File: config.mk
export PLATFORM = asap7
export DESIGN_NAME = ram_rd_streamer
export DESIGN_NICKNAME = d
export VERILOG_FILES = /design/src/rtl/ram_rd_streamer.sv
export SDC_FILE = /design/constraint.sdc
export NUM_CORES = 1
export LEC_CHECK = 0
export ABC_CLOCK_PERIOD_IN_PS = 560
export BUFFER_PORTS_ARGS = -buffer_cell BUFx2_ASAP7_75t_R
export CAP_MARGIN = 20
export CORE_MARGIN = 1.5
export CORE_UTILIZATION = 30
export CORNER = WC
export CTS_BUF_LIST = BUFx2_ASAP7_75t_R
export CTS_CLUSTER_SIZE = 24
export DETAILED_ROUTE_END_ITERATION = 6
export PLACE_DENSITY_LB_ADDON = 0.05
export SYNTH_ARGS = -nofsm -noshare
export SYNTH_HDL_FRONTEND = slang
export SYNTH_SLANG_ARGS = --single-unit
export TNS_END_PERCENT = 10
File: constraint.sdc
# times in ps, capacitances in fF
create_clock -name i_clk -period 560 [get_ports i_clk]
set_input_delay 112 -clock i_clk [delete_from_list [all_inputs] [get_ports i_clk]]
set_output_delay 112 -clock i_clk [all_outputs]
set_load 3 [all_outputs]
File: src/rtl/ram_rd_streamer.sv
// Read-side streamer for the vector RAM.
// Accepts a (base, length) command, walks consecutive RAM addresses with wrap-around,
// registers each vector and presents it on a valid/ready stream. Backpressure stalls
// the walk without dropping or repeating beats.
module ram_rd_streamer #(
    parameter int unsigned VEC_WIDTH  = 264,
    parameter int unsigned ARR_DEPTH  = 2048,
    parameter int unsigned ADDR_WIDTH = $clog2(ARR_DEPTH),
    parameter int unsigned LEN_WIDTH  = ADDR_WIDTH + 1
) (
    input  logic                  i_clk,
    input  logic                  i_rst,
    input  logic                  i_start,
    input  logic [ADDR_WIDTH-1:0] i_base_addr,
    input  logic [LEN_WIDTH-1:0]  i_len,
    output logic                  o_busy,
    output logic                  o_done,
    output logic [ADDR_WIDTH-1:0] o_ram_addr,
    input  logic [VEC_WIDTH-1:0]  i_ram_data,
    output logic [VEC_WIDTH-1:0]  o_data,
    output logic                  o_valid,
    output logic                  o_last,
    input  logic                  i_ready
);

    typedef enum logic [1:0] {
        StIdle   = 2'd0,
        StStream = 2'd1,
        StDone   = 2'd2
    } state_e;

    localparam logic [LEN_WIDTH-1:0]  MaxLen   = LEN_WIDTH'(ARR_DEPTH);
    localparam logic [ADDR_WIDTH-1:0] LastAddr = ADDR_WIDTH'(ARR_DEPTH - 1);

    state_e                state_q, state_d;
    logic [ADDR_WIDTH-1:0] addr_q, addr_d;
    logic [LEN_WIDTH-1:0]  rem_q, rem_d;
    logic [VEC_WIDTH-1:0]  data_q, data_d;
    logic                  valid_q, valid_d;
    logic                  last_q, last_d;

    logic                  fetch;
    logic                  accept;
    logic [LEN_WIDTH-1:0]  len_clamped;
    logic [ADDR_WIDTH-1:0] addr_inc;

    // Handshake decode, length clamp and wrapping address increment.
    always_comb begin
        accept      = valid_q & i_ready;
        // A new beat may be loaded when the output slot is empty or is being drained.
        fetch       = (state_q == StStream) && (rem_q != '0) && (!valid_q || i_ready);
        len_clamped = (i_len > MaxLen) ? MaxLen : i_len;
        // Explicit compare keeps the wrap correct for non-power-of-2 depths.
        addr_inc    = (addr_q == LastAddr) ? '0 : addr_q + ADDR_WIDTH'(1);
    end

    // Next-state logic for the burst FSM and the output beat register.
    always_comb begin
        state_d = state_q;
        addr_d  = addr_q;
        rem_d   = rem_q;
        data_d  = data_q;
        valid_d = valid_q;
        last_d  = last_q;

        case (state_q)
            StIdle: begin
                if (i_start) begin
                    addr_d  = i_base_addr;
                    rem_d   = len_clamped;
                    state_d = (len_clamped == '0) ? StDone : StStream;
                end
            end

            StStream: begin
                if (fetch) begin
                    // Capture at the fetch edge; later RAM writes cannot alter this beat.
                    data_d  = i_ram_data;
                    valid_d = 1'b1;
                    last_d  = (rem_q == LEN_WIDTH'(1));
                    addr_d  = addr_inc;
                    rem_d   = rem_q - LEN_WIDTH'(1);
                end else if (accept) begin
                    valid_d = 1'b0;
                    last_d  = 1'b0;
                end

                // The final beat leaves the slot empty because rem is already zero.
                if (accept && last_q) begin
                    state_d = StDone;
                end
            end

            StDone: begin
                valid_d = 1'b0;
                last_d  = 1'b0;
                state_d = StIdle;
            end

            default: begin
                state_d = StIdle;
                valid_d = 1'b0;
                last_d  = 1'b0;
            end
        endcase
    end

    // State and datapath registers with synchronous reset; reset aborts any burst.
    always_ff @(posedge i_clk) begin
        if (i_rst) begin
            state_q <= StIdle;
            addr_q  <= '0;
            rem_q   <= '0;
            data_q  <= '0;
            valid_q <= 1'b0;
            last_q  <= 1'b0;
        end else begin
            state_q <= state_d;
            addr_q  <= addr_d;
            rem_q   <= rem_d;
            data_q  <= data_d;
            valid_q <= valid_d;
            last_q  <= last_d;
        end
    end

    // Status and stream outputs come straight from registers.
    always_comb begin
        o_busy     = (state_q == StStream);
        o_done     = (state_q == StDone);
        o_ram_addr = addr_q;
        o_data     = data_q;
        o_valid    = valid_q;
        o_last     = last_q;
    end

endmodule

==> load_flow_metrics.sql, run 1 <==
INSERT INTO impl_metrics (metric_group, metric, value, unit) VALUES
('status', 'run_status', 'complete, but fails checks', ''),
('status', 'violations', 'max-slew violations', ''),
('floorplan', 'die_y', '29.2', 'um'),
('setup_path', 'worstSetupEndpointType', 'register', ''),
('sta', 'max_slew.worst_pin.slew', '335', 'ps'),
('yosys', 'ys_warn_count', '1', ''),
('detailed_routing', 'drt-total-wl', '6390', 'um'),
('floorplan', 'floorplan.core_area', '679', 'um^2'),
('global_route', 'globalRoute.totalOverflow', '0', ''),
('global_route', 'maximum_number_of_pins_on_one_net_before_global_route_repair', '103', ''),
('hold_path', 'min_path_type', 'in -> reg', ''),
('setup_path', 'path_class', 'reg -> reg', ''),
('power', 'cellLeakagePower', '3120', 'nW'),
('final_layout', 'number_of_nets_in_the_layout', '2512', ''),
('yosys', 'synth-main-ff-cell', 'DFFHQNx1_ASAP7_75t_R', ''),
('clock_network', 'clk_tree_root_cell', 'BUFx2_ASAP7_75t_R', ''),
('global_route', 'first_global_vias', '15333', ''),
('sta', 'finalClockSkew', '16.8', 'ps'),
('sta', 'worst_slew_margin_rel', '-4.72', '%'),
('yosys', 'synth_commonest_cells', 'DFFHQNx1_ASAP7_75t_R, INVx1_ASAP7_75t_R, BUFx3_ASAP7_75t_R, OR3x1_ASAP7_75t_R, OA211x2_ASAP7_75t_R', ''),
('setup_path', 'startpoint', 'state_q[0]', ''),
('sta', 'final_max_slew_viol_count', '23', ''),
('floorplan', 'initial_utilization', '30.4', '%'),
('setup_path', 'worst_path_max_delay_cell', 'DFFHQNx1_ASAP7_75t_R', ''),
('setup_path', 'r2r-start', 'state_q[0]', ''),
('setup_path', 'worstRegToRegCells', '5', ''),
('yosys', 'post_synth_num_cell_types', '31', ''),
('setup_path', 'worst-path-stages', '5', ''),
('sta', 'finalSetupViolCount', '0', ''),
('setup_path', 'worst_path_most_repeated_cell', 'OR3x1_ASAP7_75t_R', ''),
('yosys', 'netlist.area_leader.share', '41.2', '%'),
('yosys', 'syn-num-nets', '1959', ''),
('detailed_routing', 'detailroute.via_count', '16788', ''),
('placed_design', 'routabilityCongestion', '0.559', ''),
('clock_network', 'clk_latency', '167', 'ps'),
('detailed_routing', 'drt-initial-drc-count', '283', ''),
('setup_path', 'worst-endpoint-required', '715', 'ps'),
('setup_path', 'r2r_slack', '19', 'ps'),
('yosys', 'post_syn_area_per_cell', '0.124', 'um^2'),
('floorplan', 'ioPinCount', '570', ''),
('run', 'drv.max_cap_violation_count', '0', ''),
('setup_path', 'worst-path-max-fanout', '97', ''),
('global_route', 'grtUsagem2', '18.7', '%'),
('final_layout', 'final_layout_size_suffix_gt1_share', '57.4', '%'),
('final_layout', 'final_core_utilization', '36.6', '%'),
('placed_design', 'dp_hpwl', '4490', 'um'),
('sta', 'hold_viol_final', '0', ''),
('setup_path', 'critPathTopFamily', 'simple AND/OR/NAND/NOR gates', ''),
('setup_path', 'critPathCapture', 'o_data[87]', ''),
('yosys', 'synth.cell_area', '206', 'um^2'),
('clock_network', 'clockBufferDepth', '3', ''),
('detailed_routing', 'drtAntennaViolNets', '0', ''),
('global_route', 'groute.layer.m4.usage', '4.63', '%'),
('detailed_routing', 'remaining_drc_errors', '0', ''),
('floorplan', 'fp.dieW', '29.2', 'um'),
('yosys', 'yosys_register_bits', '291', ''),
('setup_path', 'timing.critical_path.arrival', '696', 'ps'),
('clock_network', 'tritoncts', 'built', ''),
('floorplan', 'rows', '96', ''),
('yosys', 'most_area_consuming_cells_after_synthesis', 'DFFHQNx1_ASAP7_75t_R, OA211x2_ASAP7_75t_R, BUFx3_ASAP7_75t_R', ''),
('yosys', 'yosys.cell_count.top_type', 'DFFHQNx1_ASAP7_75t_R', ''),
('sta', 'post-route-worst-setup-slack', '18.9', 'ps'),
('global_route', 'm3_usage', '15.0', '%'),
('setup_path', 'rr_endpoint', 'o_data[87]', ''),
('power', 'power_per_cell_area', '5750', 'nW/um^2'),
('clock_network', 'cts_max_level', '2', ''),
('setup_path', 'critical_path.cell_chain', 'BUFx2 > OR3x1 > BUFx5 > OR3x1 > OA211x2', ''),
('yosys', 'syn-instance-count', '1668', ''),
('global_route', 'grt_util_all_layers', '8.55', '%'),
('placed_design', 'dp_slack', '33.5', 'ps'),
('detailed_routing', 'firstDrtPassIters', '5', '');
how the worst min path moves through the flow:
stage,start,end
after global routing,i_ram_data[71],o_data[71]
final,i_base_addr[8],o_ram_addr[8]
after floorplan,rem_q[11],rem_q[11]
after CTS,i_ram_data[1],o_data[1]
after detailed placement,rem_q[11],rem_q[11]
after global placement,rem_q[11],rem_q[11]
kinds of logic after synthesis:
group	count (synthesis)	synth area share [%]
flip-flops	291	41.2
buffers and inverters	699	25.1
AND/OR/NAND/NOR	335	14.5
AO/OA/AOI/OAI	342	19.1
XOR/XNOR	1	0.0778
what timing repair did:
item	4_1_cts	5_1_grt
endpoints found under the setup margin	1	1
hold buffers	267	29
gates resized for setup	1	0
hold endpoints to repair	266	29
setup buffers	1	3
placed cells by master (no fill, tap or decap), drive strengths merged, types with 2 or more instances in the layout:
cell / instances
OR4: 4
OR5: 3
NOR2: 19
AO21: 26
BUF: 992
OAI21: 9
AOI221: 3
INV: 307
AO32: 20
OA21: 9
NAND2: 8
AND3: 10
OA211: 269
AND2: 3
AND4: 10
OR2: 4
AND5: 2
AOI21: 3
DFFHQN: 291
OR3: 271
stage by stage:
stage / instances / area, um^2 / hold slack, ps
after floorplan: 1668 / 206 / 81.0
after global placement: 2104 / 219 / 86.6
after detailed placement: 2104 / 219 / 86.4
after CTS: 2477 / 246 / 0.0759
after global routing: 2509 / 249 / 0.160
final: 2509 / 249 / 34.9
report_power, final:
part / total [W] / switching (W) / internal, W / leakage [nW]
clock network: 0.000315 / 0.000190 / 0.000125 / 95.2
registers: 0.000619 / 0.0000221 / 0.000596 / 791
logic: 0.000495 / 0.000269 / 0.000223 / 2240
registers in the layout, summed over array words and instances (netlist names):
register    flops
o_ram_addr     11
o_last          1
o_valid         1
state_q         2
o_data        264
rem_q          12
tightest hold or removal path, delay by kind of cell:
kind | cells | cell delay, ps
buffers and inverters | 3 | 76
AOI/OAI and AO/OA | 2 | 36
layout make-up:
cell class	count	area, um^2	share of cell area [%]
clock buffer	86	6.27	2.52
clock inverter	19	1.14	0.457
inverter	288	12.7	5.09
multi-input combinational	678	69.4	27.9
sequential	291	84.9	34.1
tap	241	7.03	2.83
timing repair buffer	906	67.2	27.0
layer usage:
| metal | routed length, um | part of all wire, % |
|---|---|---|
| M7 | 0 | 0 |
| M6 | 0 | 0 |
| M5 | 485 | 7.6 |
| M4 | 789 | 12 |
| M3 | 2680 | 42 |
| M2 | 2440 | 38 |
Note: power is estimated with default switching activity, not from simulation.
==> run 2: changes to the inputs <==
Settings changed: BUFFER_PORTS_ARGS -buffer_cell BUFx2_ASAP7_75t_R to default, CORE_UTILIZATION 30 to 65, DONT_BUFFER_PORTS from default to 1.
==> run 2 against run 1 <==
  * Wire length fell by 18%
  * Register-to-register slack better by 9.7 ps
  * Critical endpoint is now o_data[68]
  * Critical path type unchanged
  * Count of clock-buffer cells in the layout is 16 lower
  * First-iteration DRC count increased by 64%
  * Critical path depth unchanged
  * Setup slack better by 9.7 ps
  * Fmax is 1.8% higher
  * Power is 10% lower
  * Clock power fell by 14%
  * Cell count fell by 29%
  * The flow now finishes without violations
==> load_flow_metrics.sql, run 2 (synthesis results as in run 1) <==
INSERT INTO impl_metrics (metric_group, metric, value, unit) VALUES
('status', 'run_status', 'finished clean', ''),
('setup_path', 'timing.critical_path.arrival', '649', 'ps'),
('sta', 'fmaxAchievable', '1880', 'MHz'),
('sta', 'finalClockSkew', '18.1', 'ps'),
('clock_network', 'clk_tree_root_cell', 'BUFx2_ASAP7_75t_R', ''),
('detailed_routing', 'drt-total-wl', '5230', 'um'),
('hold_path', 'min_path_type', 'in -> reg', ''),
('detailed_routing', 'detailroute.via_count', '14588', ''),
('floorplan', 'die_y', '20.8', 'um'),
('sta', 'hold_viol_final', '0', ''),
('sta', 'post-route-worst-setup-slack', '28.6', 'ps'),
('detailed_routing', 'remaining_drc_errors', '0', ''),
('final_layout', 'final_layout_size_suffix_gt1_share', '41.7', '%'),
('sta', 'final_max_slew_viol_count', '0', ''),
('global_route', 'grt_util_all_layers', '12.9', '%'),
('sta', 'shortest_clock_period_the_worst_path_allows_after_layout', '531', 'ps'),
('power', 'vdd.ir_drop.worst', '1.81', 'mV'),
('sta', 'finalSetupViolCount', '0', ''),
('clock_network', 'clock-sinks', '291', ''),
('detailed_routing', 'post_drt_wl_per_cell', '2.93', 'um'),
('clock_network', 'clockBufferDepth', '3', ''),
('sta', 'setup_tns', '0', 'ps'),
('floorplan', 'fp.dieW', '20.8', 'um'),
('floorplan', 'die_area', '433', 'um^2'),
('floorplan', 'initial_utilization', '66.1', '%'),
('global_route', 'maximum_number_of_pins_on_one_net_before_global_route_repair', '107', ''),
('floorplan', 'floorplan.core_area', '312', 'um^2'),
('run', 'drv.max_cap_violation_count', '0', ''),
('setup_path', 'worst-path-max-fanout', '106', ''),
('clock_network', 'clk_transition_reported_paths', '41', 'ps'),
('setup_path', 'worst-endpoint-required', '678', 'ps'),
('clock_network', 'tritoncts', 'built', ''),
('placed_design', 'dp_slack', '65.6', 'ps'),
('sta', 'max_slew.worst_pin.slew', '267', 'ps'),
('detailed_routing', 'drt-initial-drc-count', '463', ''),
('detailed_routing', 'drtAntennaViolNets', '0', ''),
('setup_path', 'path_class', 'reg -> reg', ''),
('floorplan', 'rows', '65', ''),
('final_layout', 'synthToLayoutAreaGrowth', '-2.65', '%'),
('power', 'power_per_cell_area', '6380', 'nW/um^2'),
('clock_network', 'cts_made_buffers', '51', ''),
('detailed_routing', 'firstDrtPassIters', '4', ''),
('final_layout', 'most_common_cell_after_layout_fill_and_taps_aside', 'BUFx2_ASAP7_75t_R', ''),
('setup_path', 'worstSetupEndpointType', 'register', ''),
('sta', 'fin_crit_sh', '94.9', '%'),
('power', 'cellLeakagePower', '2320', 'nW'),
('floorplan', 'ioPinCount', '570', ''),
('global_route', 'first_global_vias', '11415', ''),
('clock_network', 'cts_max_level', '2', ''),
('final_layout', 'antenna_cells', '0', ''),
('global_route', 'global_route_wire_length_before_repair', '7030', 'um'),
('final_layout', 'largest_register_ffs', '264', ''),
('sta', 'rsz0062_at_grt', 'no', ''),
('global_route', 'globalRoute.totalOverflow', '0', ''),
('clock_network', 'clk_latency', '151', 'ps'),
('placed_design', 'numPortBuffers', '0', ''),
('placed_design', 'dp_hpwl', '3610', 'um'),
('detailed_routing', 'vias_per_cell', '8.17', ''),
('sta', 'worst_slew_margin_rel', '16.6', '%'),
('final_layout', 'fillers', '1601', ''),
('setup_path', 'start_kind', 'register', ''),
('final_layout', 'final_cell_mix', 'BUFx2_ASAP7_75t_R, DFFHQNx1_ASAP7_75t_R, INVx1_ASAP7_75t_R, OR3x1_ASAP7_75t_R, OA211x2_ASAP7_75t_R', ''),
('placed_design', 'routabilityCongestion', '0.606', ''),
('final_layout', 'number_of_nets_in_the_layout', '1918', '');
-- run 2: changes by cell type in the layout (fill, tap and decap cells not counted), sizes merged --
cell  before  now
BUF      992  386
INV      307  301
-- run 2: final cells by class --
| cell class | count | area, um^2 | share of cell area [%] |
|---|---|---|---|
| timing repair buffer | 316 | 24.0 | 11.9 |
| multi-input combinational | 678 | 69.5 | 34.6 |
| timing repair inverter | 1 | 0.0583 | 0.0291 |
| clock inverter | 12 | 0.714 | 0.356 |
| tap | 130 | 3.79 | 1.89 |
| clock buffer | 70 | 5.10 | 2.54 |
| sequential | 291 | 84.9 | 42.3 |
| inverter | 288 | 12.7 | 6.32 |
-- run 2: stage by stage --
stage / area [um^2] / std cells / power, W / utilization [%] / hold WS [ps]
after detailed placement: 174 / 1415 / 0.000994 / 55.7 / 84.5
after global placement: 174 / 1415 / 0.000994 / 55.7 / 82.7
after global routing: 201 / 1786 / 0.00132 / 64.4 / 2.24
after floorplan: 206 / 1668 / 0.00109 / - / 81.0
after CTS: 181 / 1516 / 0.00125 / 58.0 / 0.511
final: 201 / 1786 / 0.00128 / 64.4 / 20.3
-- run 2: timing repair --
action                                  in CTS  in global routing
gates cloned                                 0                  1
resized for setup                            1                  2
hold buffers                                18                269
setup buffers                                1                  0
endpoints found under the hold margin       21                269
endpoints found under the setup margin       1                  1
-- run 2: routing by layer --
layer	share of wire [%]	up-vias	wire [um]	track usage (%)
M5	9.3	8	485	8.78
M1	-	5236	-	-
M6	0.057	2	3	0
M2	31	7382	1600	25.2
M7	0.038	-	2	0
M3	42	1565	2170	20.6
M4	18	395	964	10.5
-- run 2: worst paths after layout --
kind	cells after the start	from	slack, ps	end
max reg2reg	5	rem_q[0]	29	o_data[68]
min reg2reg	1	rem_q[11]	85	rem_q[11]
min	4	i_base_addr[7]	20	o_ram_addr[7]
max	5	rem_q[0]	29	o_data[68]
-- run 2: critical path: stages, from the launching register on --
cell	delay (ps)
DFFHQNx1_ASAP7_75t_R	111
AND4x2_ASAP7_75t_R	89
AND3x4_ASAP7_75t_R	60
BUFx6f_ASAP7_75t_R	75
OR3x1_ASAP7_75t_R	61
OA211x2_ASAP7_75t_R	39
-- run 2: power breakdown --
group | switching, W | total, W | internal [W]
Clock | 0.000170 | 0.000271 | 0.000101
Sequential | 0.0000231 | 0.000620 | 0.000596
Combinational | 0.000241 | 0.000390 | 0.000147
Total | 0.000435 | 0.00128 | 0.000844
==> run 3: changes to the inputs <==
--- a/config.mk
+++ b/config.mk
@@ -8,6 +8,7 @@
 export ABC_CLOCK_PERIOD_IN_PS = 560
 export CAP_MARGIN = 20
+export CORE_ASPECT_RATIO = 2
 export CORE_MARGIN = 1.5
-export CORE_UTILIZATION = 65
+export CORE_UTILIZATION = 55
 export CORNER = WC
 export CTS_BUF_LIST = BUFx2_ASAP7_75t_R
==> constraint.sdc (replaced) <==
# times in ps, capacitances in fF
create_clock -name i_clk -period 560 [get_ports i_clk]
set_input_delay 28 -clock i_clk [delete_from_list [all_inputs] [get_ports i_clk]]
set_output_delay 28 -clock i_clk [all_outputs]
set_load 3 [all_outputs]
==> run 3 against run 2 <==
  * The run now ends with negative hold slack, negative setup slack unresolved
  * Global-route usage decreased by 1.0 points
  * Final area increased by 15%
  * Via count increased by 12%
  * Sequential power hardly changed
  * Wire length is 9.8% higher
  * Power up 5.6%
  * Sequential cell count is the same
  * Critical endpoint is now o_data[56]
  * Largest power group unchanged
==> load_flow_metrics.sql, run 3 (synthesis results as in run 1) <==
INSERT INTO impl_metrics (metric_group, metric, value, unit) VALUES
('status', 'run_status', 'complete, but fails checks', ''),
('status', 'violations', 'negative hold slack, negative setup slack', ''),
('setup_path', 'r2r-start', 'o_valid', ''),
('setup_path', 'timing.critical_path.arrival', '708', 'ps'),
('final_layout', 'fillers', '1860', ''),
('hold_path', 'whs_endpoint', 'o_data[141]', ''),
('power', 'cellLeakagePower', '2870', 'nW'),
('detailed_routing', 'remaining_drc_errors', '0', ''),
('detailed_routing', 'drt-total-wl', '5740', 'um'),
('setup_path', 'crit_path_max_incr_delay', '98', 'ps'),
('hold_path', 'worstHoldStart', 'i_ram_data[141]', ''),
('global_route', 'grt_util_all_layers', '11.9', '%'),
('clock_network', 'clk_tree_root_cell', 'BUFx2_ASAP7_75t_R', ''),
('power', 'power_per_cell_area', '5840', 'nW/um^2'),
('power', 'design_power_total', '0.00135', 'W'),
('global_route', 'groute.layer.m4.usage', '9.87', '%'),
('detailed_routing', 'vias_per_cell', '7.24', ''),
('floorplan', 'ioPinCount', '570', ''),
('global_route', 'm3_usage', '20.3', '%'),
('sta', 'post-route-worst-setup-slack', '-5.03', 'ps'),
('setup_path', 'path_class', 'reg -> reg', ''),
('clock_network', 'clockBufferDepth', '3', ''),
('setup_path', 'worst-endpoint-required', '703', 'ps'),
('sta', 'shortest_clock_period_the_worst_path_allows_after_layout', '565', 'ps'),
('clock_network', 'cts_max_level', '2', ''),
('setup_path', 'worstSetupEndpointType', 'register', ''),
('hold_path', 'worstHoldPathCells', '3', ''),
('final_layout', 'final_layout_size_suffix_gt1_share', '52.9', '%'),
('detailed_routing', 'firstDrtPassIters', '4', ''),
('final_layout', 'stdcell_area', '232', 'um^2'),
('final_layout', 'final_core_utilization', '62.8', '%'),
('floorplan', 'floorplan.core_area', '369', 'um^2'),
('floorplan', 'fp.dieW', '16.7', 'um'),
('floorplan', 'rows', '100', ''),
('setup_path', 'worstRegToRegCells', '7', ''),
('global_route', 'global_route_wire_length_before_repair', '7670', 'um'),
('sta', 'max_slew.worst_pin.slew', '263', 'ps'),
('sta', 'hold_viol_final', '229', ''),
('sta', 'fin_crit_sh', '101', '%'),
('global_route', 'grtUsagem2', '24.0', '%'),
('sta', 'final_max_slew_viol_count', '0', ''),
('sta', 'rsz0062_at_grt', 'yes', ''),
('hold_path', 'min_path_type', 'in -> reg', ''),
('floorplan', 'initial_utilization', '55.9', '%'),
('clock_network', 'clk_transition_reported_paths', '45', 'ps'),
('final_layout', 'synthToLayoutAreaGrowth', '12.4', '%'),
('floorplan', 'die_y', '30.4', 'um'),
('detailed_routing', 'detailroute.via_count', '16302', ''),
('clock_network', 'clock-sinks', '291', ''),
('placed_design', 'dp_slack', '70.8', 'ps'),
('setup_path', 'worst-path-max-fanout', '125', ''),
('global_route', 'maximum_number_of_pins_on_one_net_before_global_route_repair', '126', ''),
('placed_design', 'numPortBuffers', '0', ''),
('final_layout', 'number_of_nets_in_the_layout', '2315', ''),
('setup_path', 'start_kind', 'register', ''),
('sta', 'finalClockSkew', '18.8', 'ps'),
('sta', 'hold_slack', '-54.3', 'ps'),
('setup_path', 'r2r_slack', '-5', 'ps'),
('clock_network', 'clk_latency', '152', 'ps'),
('clock_network', 'tritoncts', 'built', ''),
('setup_path', 'worst_path_max_delay_cell', 'DFFHQNx1_ASAP7_75t_R', ''),
('detailed_routing', 'post_drt_wl_per_cell', '2.55', 'um'),
('sta', 'finalSetupViolCount', '11', ''),
('setup_path', 'critical_path.cell_chain', 'NOR2x1 > OR3x1 > BUFx10 > OR3x1 > BUFx2 > OA211x2 > BUFx2', ''),
('setup_path', 'rr_endpoint', 'o_data[56]', ''),
('global_route', 'busiest_layer', 'M2', ''),
('final_layout', 'most_common_cell_after_layout_fill_and_taps_aside', 'BUFx2_ASAP7_75t_R', ''),
('final_layout', 'largest_register_ffs', '264', ''),
('placed_design', 'routabilityCongestion', '0.581', ''),
('detailed_routing', 'drt-initial-drc-count', '484', ''),
('final_layout', 'antenna_cells', '0', ''),
('placed_design', 'dpl-instance-area', '176', 'um^2'),
('floorplan', 'die_area', '507', 'um^2'),
('clock_network', 'cts_made_buffers', '46', ''),
('sta', 'fmaxAchievable', '1770', 'MHz'),
('global_route', 'first_global_vias', '12778', ''),
('sta', 'worst_slew_margin_rel', '17.9', '%'),
('global_route', 'globalRoute.totalOverflow', '0', ''),
('placed_design', 'dp_hpwl', '3740', 'um'),
('final_layout', 'final_cell_mix', 'BUFx2_ASAP7_75t_R, DFFHQNx1_ASAP7_75t_R, INVx1_ASAP7_75t_R, OR3x1_ASAP7_75t_R, OA211x2_ASAP7_75t_R', ''),
('power', 'vdd.ir_drop.worst', '2.09', 'mV'),
('run', 'drv.max_cap_violation_count', '0', ''),
('detailed_routing', 'drtAntennaViolNets', '0', '');
==> run 3: changes by cell type in the layout (fill, tap and decap cells not counted), moves of 2 or more <==
cell,delta
INVx2_ASAP7_75t_R,-9
BUFx5_ASAP7_75t_R,-5
BUFx6f_ASAP7_75t_R,+2
BUFx2_ASAP7_75t_R,+406
==> run 3: worst max-delay path by stage <==
stage | start | end | cells past startpoint | slack (ps)
after floorplan | rem_q[1] | o_data[185] | 8 | 120
after global placement | rem_q[0] | o_data[100] | 5 | 75
after detailed placement | rem_q[4] | o_data[110] | 5 | 71
after CTS | rem_q[4] | o_data[145] | 8 | 16
after global routing | o_valid | o_data[56] | 7 | -0.1
final | o_valid | o_data[56] | 7 | -5
==> run 3: cell type report <==
type / instances / area (um^2) / area share, %
well taps: 200 / 5.83 / 2.52
clock inverters: 2 / 0.117 / 0.0503
flip-flops and latches: 291 / 84.9 / 36.6
multi-input cells: 679 / 69.6 / 30.0
repair buffers: 718 / 53.3 / 23.0
inverters: 288 / 12.7 / 5.46
clock buffers: 73 / 5.32 / 2.30
==> run 3: power by group <==
group          internal (W)  total, W  switching, W
Sequential         0.000596  0.000620     0.0000234
Combinational      0.000202  0.000466      0.000262
Clock              0.000101  0.000266      0.000165
Total              0.000898   0.00135      0.000451
==> run 3: metal layers <==
| metal | up-vias | wire, um |
|---|---|---|
| M1 | 6030 | - |
| M2 | 8433 | 1800 |
| M3 | 1572 | 2510 |
| M4 | 263 | 1140 |
| M5 | 2 | 294 |
| M6 | 2 | 0 |
| M7 | - | 0 |
==> run 3: what timing repair did <==
action                     4_1_cts  5_1_grt
resized for setup                0        3
hold endpoints to repair       291      290
hold buffers                   313      377
setup endpoints to repair        0       39
setup buffers                    0        1
==> run 3: through the flow <==
stage | std cells | TNS [ps]
2_1_floorplan | 1668 | 0
3_3_place_gp | 1484 | 0
3_5_place_dp | 1484 | 0
4_1_cts | 1872 | 0
5_1_grt | 2251 | -0.114
6_report | 2251 | -24.4
==> run 3: critical path: cells and delay by family (launching register included) <==
family                 cells  cell delay [ps]
AND/OR/NAND/NOR            3              193
buffers and inverters      3              139
flip-flops                 1               98
AO/OA/AOI/OAI              1               51
